File: src/rtl/pc_fetch.sv
// pc_fetch: instruction fetch stage. Issues one read at a time to
// instruction memory, presents fetched words in program order on a
// registered output, parks one word while downstream stalls, and drains
// wrong-path reads after a branch redirect.
//
// Handshakes:
//   memory side - imem_req/imem_addr come from registers and stay stable
//                 until a cycle with imem_ready=1 completes the read; a
//                 ready seen while imem_req=0 is ignored.
//   output side - the word on if_pc/if_inst with if_valid=1 is taken by
//                 downstream in every cycle with stall=0; with stall=1 it
//                 is held unchanged.
module pc_fetch #(
    parameter logic [31:0] RESET_PC = 32'h0000_0000
) (
    input  logic        clk,
    input  logic        rst,
    input  logic        stall,
    input  logic        branch_flag,
    input  logic [31:0] branch_target,
    output logic        imem_req,
    output logic [31:0] imem_addr,
    input  logic        imem_ready,
    input  logic [31:0] imem_rdata,
    output logic [31:0] if_pc,
    output logic [31:0] if_inst,
    output logic        if_valid
);

    typedef enum logic [1:0] {
        FETCH = 2'd0,  // read outstanding at pc
        HOLD  = 2'd1,  // one word parked, memory idle
        KILL  = 2'd2   // wrong-path read at kill_addr still outstanding
    } state_t;

    state_t      state, state_n;
    logic [31:0] pc, pc_n;
    logic [31:0] kill_addr, kill_addr_n;
    logic [31:0] hold_pc, hold_pc_n;
    logic [31:0] hold_inst, hold_inst_n;
    logic [31:0] out_pc_n, out_inst_n;
    logic        out_valid_n;

    // Memory request decoded from registers; masked while reset is applied
    // so no read is issued in any reset cycle.
    always_comb begin
        imem_req  = (state != HOLD) && !rst;
        imem_addr = (state == KILL) ? kill_addr : pc;
    end

    // Next-state, next-pc and next-output selection.
    always_comb begin
        state_n     = state;
        pc_n        = pc;
        kill_addr_n = kill_addr;
        hold_pc_n   = hold_pc;
        hold_inst_n = hold_inst;
        out_pc_n    = if_pc;
        out_inst_n  = if_inst;
        out_valid_n = if_valid;

        if (branch_flag) begin
            // Redirect wins over stall and ready: flush output and parked word.
            pc_n        = branch_target & 32'hFFFF_FFFC;
            out_pc_n    = 32'h0;
            out_inst_n  = 32'h0;
            out_valid_n = 1'b0;
            hold_pc_n   = 32'h0;
            hold_inst_n = 32'h0;
            unique case (state)
                FETCH: begin
                    if (imem_ready) begin
                        state_n = FETCH;
                    end else begin
                        // Keep driving the old address until memory answers.
                        state_n     = KILL;
                        kill_addr_n = pc;
                    end
                end
                // A newer target replaces the stored one; if the old read
                // completes in this same cycle there is nothing left to drain.
                KILL:    state_n = imem_ready ? FETCH : KILL;
                HOLD:    state_n = FETCH;
                default: state_n = FETCH;
            endcase
        end else begin
            unique case (state)
                FETCH: begin
                    if (imem_ready) begin
                        pc_n = pc + 32'd4;
                        if (!if_valid || !stall) begin
                            out_pc_n    = pc;
                            out_inst_n  = imem_rdata;
                            out_valid_n = 1'b1;
                        end else begin
                            // Output slot busy: park the word and idle memory.
                            hold_pc_n   = pc;
                            hold_inst_n = imem_rdata;
                            state_n     = HOLD;
                        end
                    end else if (!stall) begin
                        out_valid_n = 1'b0;
                        out_inst_n  = 32'h0;
                    end
                end
                HOLD: begin
                    if (!stall) begin
                        out_pc_n    = hold_pc;
                        out_inst_n  = hold_inst;
                        out_valid_n = 1'b1;
                        state_n     = FETCH;
                    end
                end
                KILL: begin
                    // Wrong-path word is dropped; resume at the stored target.
                    if (imem_ready) begin
                        state_n = FETCH;
                    end
                end
                default: state_n = FETCH;
            endcase
        end
    end

    // State, pc, parked word and output registers with synchronous reset.
    always_ff @(posedge clk) begin
        if (rst) begin
            state     <= FETCH;
            pc        <= RESET_PC;
            kill_addr <= 32'h0;
            hold_pc   <= 32'h0;
            hold_inst <= 32'h0;
            if_pc     <= 32'h0;
            if_inst   <= 32'h0;
            if_valid  <= 1'b0;
        end else begin
            state     <= state_n;
            pc        <= pc_n;
            kill_addr <= kill_addr_n;
            hold_pc   <= hold_pc_n;
            hold_inst <= hold_inst_n;
            if_pc     <= out_pc_n;
            if_inst   <= out_inst_n;
            if_valid  <= out_valid_n;
        end
    end

endmodule

File: config.mk
export PLATFORM = ihp-sg13g2
export DESIGN_NAME = pc_fetch
export DESIGN_NICKNAME = d
export VERILOG_FILES = /design/src/rtl/pc_fetch.sv
export SDC_FILE = /design/constraint.sdc
export NUM_CORES = 1
export LEC_CHECK = 0
export BUFFER_PORTS_ARGS = -buffer_cell sg13g2_buf_2
export CAP_MARGIN = 20
export CORE_ASPECT_RATIO = 1.2
export CORE_UTILIZATION = 62
export DETAILED_ROUTE_END_ITERATION = 10
export PLACE_DENSITY = 0.88
export RECOVER_POWER = 50
export SYNTH_ARGS = -nofsm -noshare
export SYNTH_HDL_FRONTEND = slang
export SYNTH_SLANG_ARGS = --single-unit
File: constraint.sdc
create_clock -name clk -period 2.1 [get_ports clk]
set_input_delay 0.42 -clock clk [delete_from_list [all_inputs] [get_ports clk]]
set_output_delay 0.42 -clock clk [all_outputs]
set_load 0.03 [all_outputs]
Word-level counts from Yosys, hierarchy flattened
Cells that the tools add are included.
{ "word_totals": {"out_inout_bits": 98, "register_bits": 195, "word_cells": 68} }
{ "op_classes": {"reduce_logical": 18, "add_sub_neg": 1, "eq_ne": 12, "bitwise_logic": 2, "mux": 26} }
{ "ops": {"columns": ["op", "count"], "rows": [
  ["32-bit 2-to-1 mux", 11],
  ["32-bit one-hot mux with 2 select lines", 2],
  ["32-bit by 3-bit adder with 32-bit output (second input constant)", 1],
  ["3-bit inequality test (second input constant)", 6],
  ["2-bit 2-to-1 mux", 7],
  ["4-bit AND reduction", 3],
  ["2-bit inequality test (second input constant)", 3],
  ["2-bit one-hot mux with 3 select lines", 1],
  ["3-bit AND reduction", 2],
  ["2-bit nonzero test", 3],
  ["1-bit 2-to-1 mux", 4],
  ["2-bit AND reduction", 2],
  ["2-bit OR reduction", 2],
  ["1-bit logical NOT", 3],
  ["2-bit by 1-bit == test with 1-bit output (second input constant)", 1],
  ["2-bit == test (second input constant)", 1],
  ["2-bit logical NOT", 1],
  ["2-bit by 1-bit inequality test with 1-bit output (second input constant)", 1],
  ["1-bit NOT", 2],
  ["1-bit one-hot mux with 2 select lines", 1],
  ["1-bit logical AND", 1],
  ["1-bit logical OR", 1]
]} }

Longest topological paths before layout
Gate-level depths: netlist of the first run.
{ "logic_depth": {"word_depth": 6, "depth_mapped": 9} }

Worst setup path before layout of the first run
OpenSTA, ideal clock, no wires.
{ "synth_path": {"path_type": "reg2out", "startpoint": "register state[1]", "endpoint": "output imem_addr[10]", "required_ns": 1.680, "path_buffers": 3, "arrival_ns": 0.963, "path_stages_with_launch": 7, "setup_slack_ns": 0.717, "path_cell_list": "dfrbpq_1 -> buf_4 -> inv_1 -> nor2_1 -> buf_1 -> buf_2 -> mux2_1"} }
{ "synth_via": {"elab_chain_cells": 2} }
{ "synth_rtl": {"columns": ["element", "line", "text"], "rows": [
  ["from (decl)", "36", "state_t state, state_n;"],
  ["from (signal assigned)", "137", "state <= state_n;"],
  ["2-bit == test", "48", "imem_addr = (state == KILL) ? kill_addr : pc;"],
  ["32-bit 2-to-1 mux", "48", null],
  ["to (decl)", "22", "output logic [31:0] imem_addr,"]
]} }
Every way passes these cells.

Final worst setup path of the first run
{ "layout_path": {"startpoint": "register state[1]", "endpoint": "output imem_addr[18]"} }
The elaborated chain is that of the path after synthesis.

==> results.py, run 1 <==
metrics = {
    "clock_network": {
        "cts_sinks": 187,
        "cts-root-buf": "buf_8",
        "clk_pin_slew_ps": 30,
        "numCtsBuffers": 49,
        "holdBufCountCts": 0,
        "htreeDepth": 5,
        "clockBufferDepth": 3,
        "clock_latency_ps": 370,
        "cts_tree": "built",
    },
    "logic_synthesis": {
        "avgSynthCellArea_um2": 15.74,
        "netlist_instances": 1141,
        "synth_area_um2": 17960,
        "ys_warn_count": 1,
        "synth_cell_types": 34,
        "ys_ff_latch": 187,
        "synth.yosys.seq_area_share": 0.5102,
    },
    "grt": {
        "grt_max_degree": 17,
        "first_global_vias": 8470,
        "grt_antenna_before_repair": 0,
        "grt_use_total": 0.1159,
        "grt_pass1_wl_um": 56660,
        "gr-total-overflow": 0,
    },
    "status": {
        "violations": "max-fanout violations",
        "status": "finished with violations",
    },
    "layout": {
        "fin_cells": 1550,
        "n_antenna_cell": 0,
        "nNetsFinal": 1616,
        "area_growth_pct": 22.36,
        "final_area_um2": 21970,
        "drive_above_1_share": 0.1129,
    },
    "die": {
        "initial_utilization": 0.6384,
        "dieArea_um2": 42150,
        "ioPinCount": 167,
        "die_y_um": 221.4,
        "fp-row-count": 48,
        "coreArea_um2": 28130,
        "nWellTaps": 0,
        "fp.dieW_um": 190.4,
    },
    "detailed_routing": {
        "firstDrtPassIters": 5,
        "drtIter0Drc": 561,
        "vias": 8833,
        "drc": 0,
        "vias_per_cell": 5.699,
        "wl_um": 36530,
        "wire_per_inst_um": 23.57,
        "ant_nets": 0,
    },
    "placed_design": {
        "post-place-ws_ps": 369.8,
        "hpwl_um": 28100,
        "io_buffer_count": 160,
        "placed_area_um2": 20600,
        "dp_cells": 1496,
        "gp_congestion": 0.5395,
    },
    "sta": {
        "post-route-min-period_ps": 1897,
        "fmax_ghz": 0.5272,
        "period_share": 0.9033,
        "drv_slew": 0,
        "setup_viol": 0,
        "rsz0062_at_grt": "no",
        "fin_ws_ps": 203.1,
        "setup-tns-final_ps": 0,
        "hold_violations": 0,
        "fanout_violations": 1,
        "relSlewSlack": 0.8025,
        "worst-slew-pin-transition_ps": 495.2,
        "skew_ps": 4.654,
    },
    "critical_path": {
        "crit_fanout": 8,
        "reg2reg_slack_ps": 360,
        "worstSetupPathType": "register to primary output",
        "start_kind": "register",
        "crit_arrival_ps": 1480,
        "cp-end-kind": "primary output",
        "worst_ep_required_time_ps": 1680,
    },
    "power_and_ir_drop": {
        "power-per-cell-area_nw_per_um2": 412.0,
        "p_leak_nw": 517.2,
        "peakVddDrop_v": 0.004608,
        "power.total_mw": 9.052,
    },
    "run": {
        "cap_violations": 0,
    },
    "min_path": {
        "hold_class": "primary input to register",
    },
}
-- what timing repair did --
item	CTS	global route
gates resized for setup	1	0
setup buffers	0	0
setup endpoints to repair	10	0
-- critical path, stage by stage, from the launching register on --
cell and delay [ps]:
dfrbpq_1 230, inv_1 110, nor2_2 220, buf_2 220, mux2_2 210, buf_2 110
-- state kept, by name (all words and copies together) (netlist names) --
| register | cells |
|---|---|
| hold_pc | 30 |
| hold_inst | 32 |
| state | 2 |
| pc | 30 |
| if_valid | 1 |
| if_pc | 30 |
| kill_addr | 30 |
| if_inst | 32 |
-- cell type report --
cell class,instances,area [µm²]
Sequential cell,187,9161
Clock buffer,49,1504
Tie cell,191,1386
Timing Repair Buffer,293,2379
Fill cell,1187,6158
Inverter,10,54.43
Multi-Input combinational cell,815,7461
Clock inverter,5,27.22
-- synthesized netlist by cell type (all sizes together) --
master,n,share of area
a21oi,123,0.064
nand3b,1,0.00071
mux2,52,0.053
buf,127,0.070
dfrbpq,187,0.51
nor2b,2,0.0010
nor2,134,0.054
and4,1,0.00081
nand3,44,0.022
xnor2,10,0.0081
nor4,7,0.0055
xor2,17,0.014
tielo,1,0.00040
and3,3,0.0021
nand2,248,0.10
o21ai,66,0.033
nand4,19,0.012
a22oi,1,0.00060
tiehi,1,0.00040
nand2b,4,0.0020
nor3,72,0.038
and2,8,0.0040
or2,2,0.0010
inv,10,0.0030
or4,1,0.00081
-- metal layers --
metal / up-vias / global-route usage / share of wire / wire (µm)
Metal3: 331 / 0.1602 / 0.40 / 14740
Metal4: 2 / 0.004680 / 0.060 / 2184
Metal2: 3935 / 0.3175 / 0.54 / 19600
Metal1: 4565 / - / - / -
Metal5: - / 0 / 0.00014 / 5
-- final timing paths --
kind                   end              from  cells after the start
max          imem_addr[18]          state[1]                      5
min                  pc[8]  branch_target[8]                      3
max reg2reg    hold_pc[12]          state[0]                      7
min reg2reg  hold_inst[11]     hold_inst[11]                      2
-- cell families (layout without fill, tap and decap cells) --
kind of cell | after synthesis | in the layout | share of synthesized area
xor+xnor | 27 | 27 | 0.02182
mux | 52 | 52 | 0.05274
compound gates | 190 | 190 | 0.09760
other cells | 2 | 191 | 0.0008083
buf+inv | 137 | 357 | 0.07255
simple gates | 546 | 546 | 0.2443
flops | 187 | 187 | 0.5102
-- power breakdown --
group | switching, mW | total [mW] | internal, mW
sequential | 0.0682 | 5.02 | 4.96
clock | 1.10 | 3.37 | 2.27
combinational | 0.430 | 0.657 | 0.228
total | 1.60 | 9.05 | 7.45
-- stage by stage --
step,utilization,hold slack (ps)
3_3_place_gp,0.7323,281.1
3_5_place_dp,0.7323,285.5
6_report,0.7811,228.0
2_1_floorplan,-,273.1
5_1_grt,0.7811,198.3
4_1_cts,0.7869,204.1
-- cell usage in the layout, fill, tap and decap left out, drive strengths merged, types with 44 or more instances in the layout --
| cell type | count |
|---|---|
| a21oi | 123 |
| mux2 | 52 |
| tiehi | 187 |
| nor2 | 134 |
| o21ai | 66 |
| nand3 | 44 |
| dfrbpq | 187 |
| buf | 342 |
| nor3 | 72 |
| nand2 | 248 |
No activity file was read; power rests on OpenSTA's default activity.
==> run 2, diff against run 1 <==
--- a/config.mk
+++ b/config.mk
@@ -7,10 +7,12 @@
 export LEC_CHECK = 0
 export BUFFER_PORTS_ARGS = -buffer_cell sg13g2_buf_2
 export CAP_MARGIN = 20
+export CELL_PAD_IN_SITES_DETAIL_PLACEMENT = 1
+export CELL_PAD_IN_SITES_GLOBAL_PLACEMENT = 1
 export CORE_ASPECT_RATIO = 1.2
-export CORE_UTILIZATION = 62
+export CORE_UTILIZATION = 49
 export DETAILED_ROUTE_END_ITERATION = 10
-export PLACE_DENSITY = 0.88
+export PLACE_DENSITY_LB_ADDON = 0.1
 export RECOVER_POWER = 50
 export SYNTH_ARGS = -nofsm -noshare
 export SYNTH_HDL_FRONTEND = slang
==> constraint.sdc (replaced) <==
create_clock -name clk -period 2.4 [get_ports clk]
set_input_delay 0.48 -clock clk [delete_from_list [all_inputs] [get_ports clk]]
set_output_delay 0.48 -clock clk [all_outputs]
set_load 0.03 [all_outputs]
==> results.py, run 2 (same netlist as run 1, synthesis figures left out) <==
metrics = {
    "status": {
        "status": "finished with violations",
        "violations": "max-fanout violations",
    },
    "die": {
        "nWellTaps": 0,
        "fp-row-count": 55,
        "initial_utilization": 0.4957,
        "dieArea_um2": 51330,
        "ioPinCount": 167,
        "die_y_um": 244.7,
        "coreArea_um2": 36220,
        "fp.dieW_um": 209.8,
    },
    "clock_network": {
        "holdBufCountCts": 0,
        "htreeDepth": 5,
        "cts-root-buf": "buf_8",
        "clock_latency_ps": 370,
        "clk_pin_slew_ps": 30,
        "cts_tree": "built",
        "cts_sinks": 187,
        "numCtsBuffers": 49,
        "post_cts.repair.setup_buffers": 0,
        "cts_resized": 0,
        "clockBufferDepth": 3,
    },
    "power_and_ir_drop": {
        "power.internal_mw": 6.524,
        "power.total_mw": 7.944,
        "switching_power_mw": 1.419,
        "power-per-cell-area_nw_per_um2": 361.7,
        "power.share.clock": 0.372,
        "share_comb_of_total_power": 0.075,
        "swShare": 0.1787,
        "power.share.sequential": 0.553,
        "peakVddDrop_v": 0.007672,
        "p_leak_nw": 831.8,
    },
    "sta": {
        "drv_slew": 0,
        "rsz0062_at_grt": "no",
        "fanout_violations": 1,
        "setup-tns-final_ps": 0,
        "post-route-min-period_ps": 2065,
        "setup_viol": 0,
        "fmax_ghz": 0.4842,
        "period_share": 0.8605,
        "holdWs_ps": 292.7,
        "skew_ps": 5.598,
        "hold_violations": 0,
        "worst-slew-pin-transition_ps": 553.4,
        "relSlewSlack": 0.7793,
    },
    "layout": {
        "fillers": 2524,
        "drive_above_1_share": 0.1103,
        "layout_commonest_cell": "nand2_1",
        "n_antenna_cell": 0,
        "final_cell_mix": "nand2_1 (248), dfrbpq_1 (187), tiehi (187), buf_1 (180), nor2_1 (133)",
        "nNetsFinal": 1616,
        "area_growth_pct": 22.32,
        "top_regs": "hold_inst: 32 flops, if_inst: 32 flops",
    },
    "critical_path": {
        "cp-end-kind": "primary output",
        "worst_ep_required_time_ps": 1920,
        "worstSetupPathType": "register to primary output",
        "cpLargestDelayFamily": "buffers and inverters",
        "crit_arrival_ps": 1590,
        "worst-path-buf-inv": 4,
        "slowest_stage": "nor2_2",
        "start_kind": "register",
        "cp_cell_sequence": "inv_1 > nor2_2 > buf_8 > buf_1 > mux2_1 > buf_2",
        "slowest_delay_ps": 260,
        "crit_fanout": 7,
    },
    "detailed_routing": {
        "wire_per_inst_um": 25.69,
        "ant_nets": 0,
        "firstDrtPassIters": 4,
        "drc": 0,
        "wl_metal3_um": 16090,
        "wl_um": 39820,
        "vias": 8524,
        "wl_metal4_um": 977,
        "wl_metal2_um": 22760,
        "drtIter0Drc": 425,
        "vias_per_cell": 5.499,
    },
    "grt": {
        "grt_pass1_wl_um": 62690,
        "grt_antenna_before_repair": 0,
        "grt_use_total": 0.1047,
        "first_global_vias": 9111,
        "grt_max_degree": 17,
        "gr-total-overflow": 0,
    },
    "placed_design": {
        "gp_congestion": 0.5257,
        "io_buffer_count": 160,
        "hpwl_um": 31450,
    },
    "min_path": {
        "hold_class": "register to register",
    },
    "run": {
        "cap_violations": 0,
    },
}
## run 2: path summary, 6_finish.rpt
path,from,end,slack [ps],cells past startpoint
hold / removal,hold_inst[23],hold_inst[23],290,2
setup reg to reg,state[0],hold_pc[26],620,6
setup / recovery,state[1],imem_addr[7],330,6
hold reg to reg,hold_inst[23],hold_inst[23],290,2
## run 2: final cells by class
class / instances / area, µm² / share of cell area
timing repair buffer: 293 / 2395 / 0.1090
multi-input combinational: 815 / 7437 / 0.3386
tie: 191 / 1386 / 0.06311
clock buffer: 49 / 1504 / 0.06848
sequential: 187 / 9161 / 0.4171
clock inverter: 5 / 27.22 / 0.001239
inverter: 10 / 54.43 / 0.002478
## run 2: worst min-delay path, cell delays in order (launching register included)
cell and delay (ps):
dfrbpq_1 170, nand2_1 40, a21oi_1 50
## run 2: per-layer routing
metal / vias up / global-route usage / part of all wire
Metal2: 3854 / 0.2863 / 0.57
Metal5: - / 0 / 0
Metal4: 0 / 0.0008837 / 0.025
Metal1: 4560 / - / -
Metal3: 110 / 0.1492 / 0.40
## run 2: power by group through the flow
| stage | clock network, mW | registers, mW | logic (mW) |
|---|---|---|---|
| after floorplan | 0 | 4.44 | 0.390 |
| after global placement | 0 | 4.43 | 0.594 |
| after detailed placement | 0 | 4.43 | 0.602 |
| after CTS | 3.00 | 4.40 | 0.608 |
| after global routing | 3.13 | 4.40 | 0.662 |
| final | 2.96 | 4.40 | 0.592 |
## run 2: per-stage QoR
step	worst slack [ps]	cell area (µm²)	std cells	util
2_1_floorplan	956.7	19330	1330	-
3_3_place_gp	513.7	20630	1496	0.5694
3_5_place_dp	504.2	20630	1496	0.5694
4_1_cts	84.93	22160	1550	0.6117
5_1_grt	236.0	21970	1550	0.6064
6_report	334.9	21970	1550	0.6064
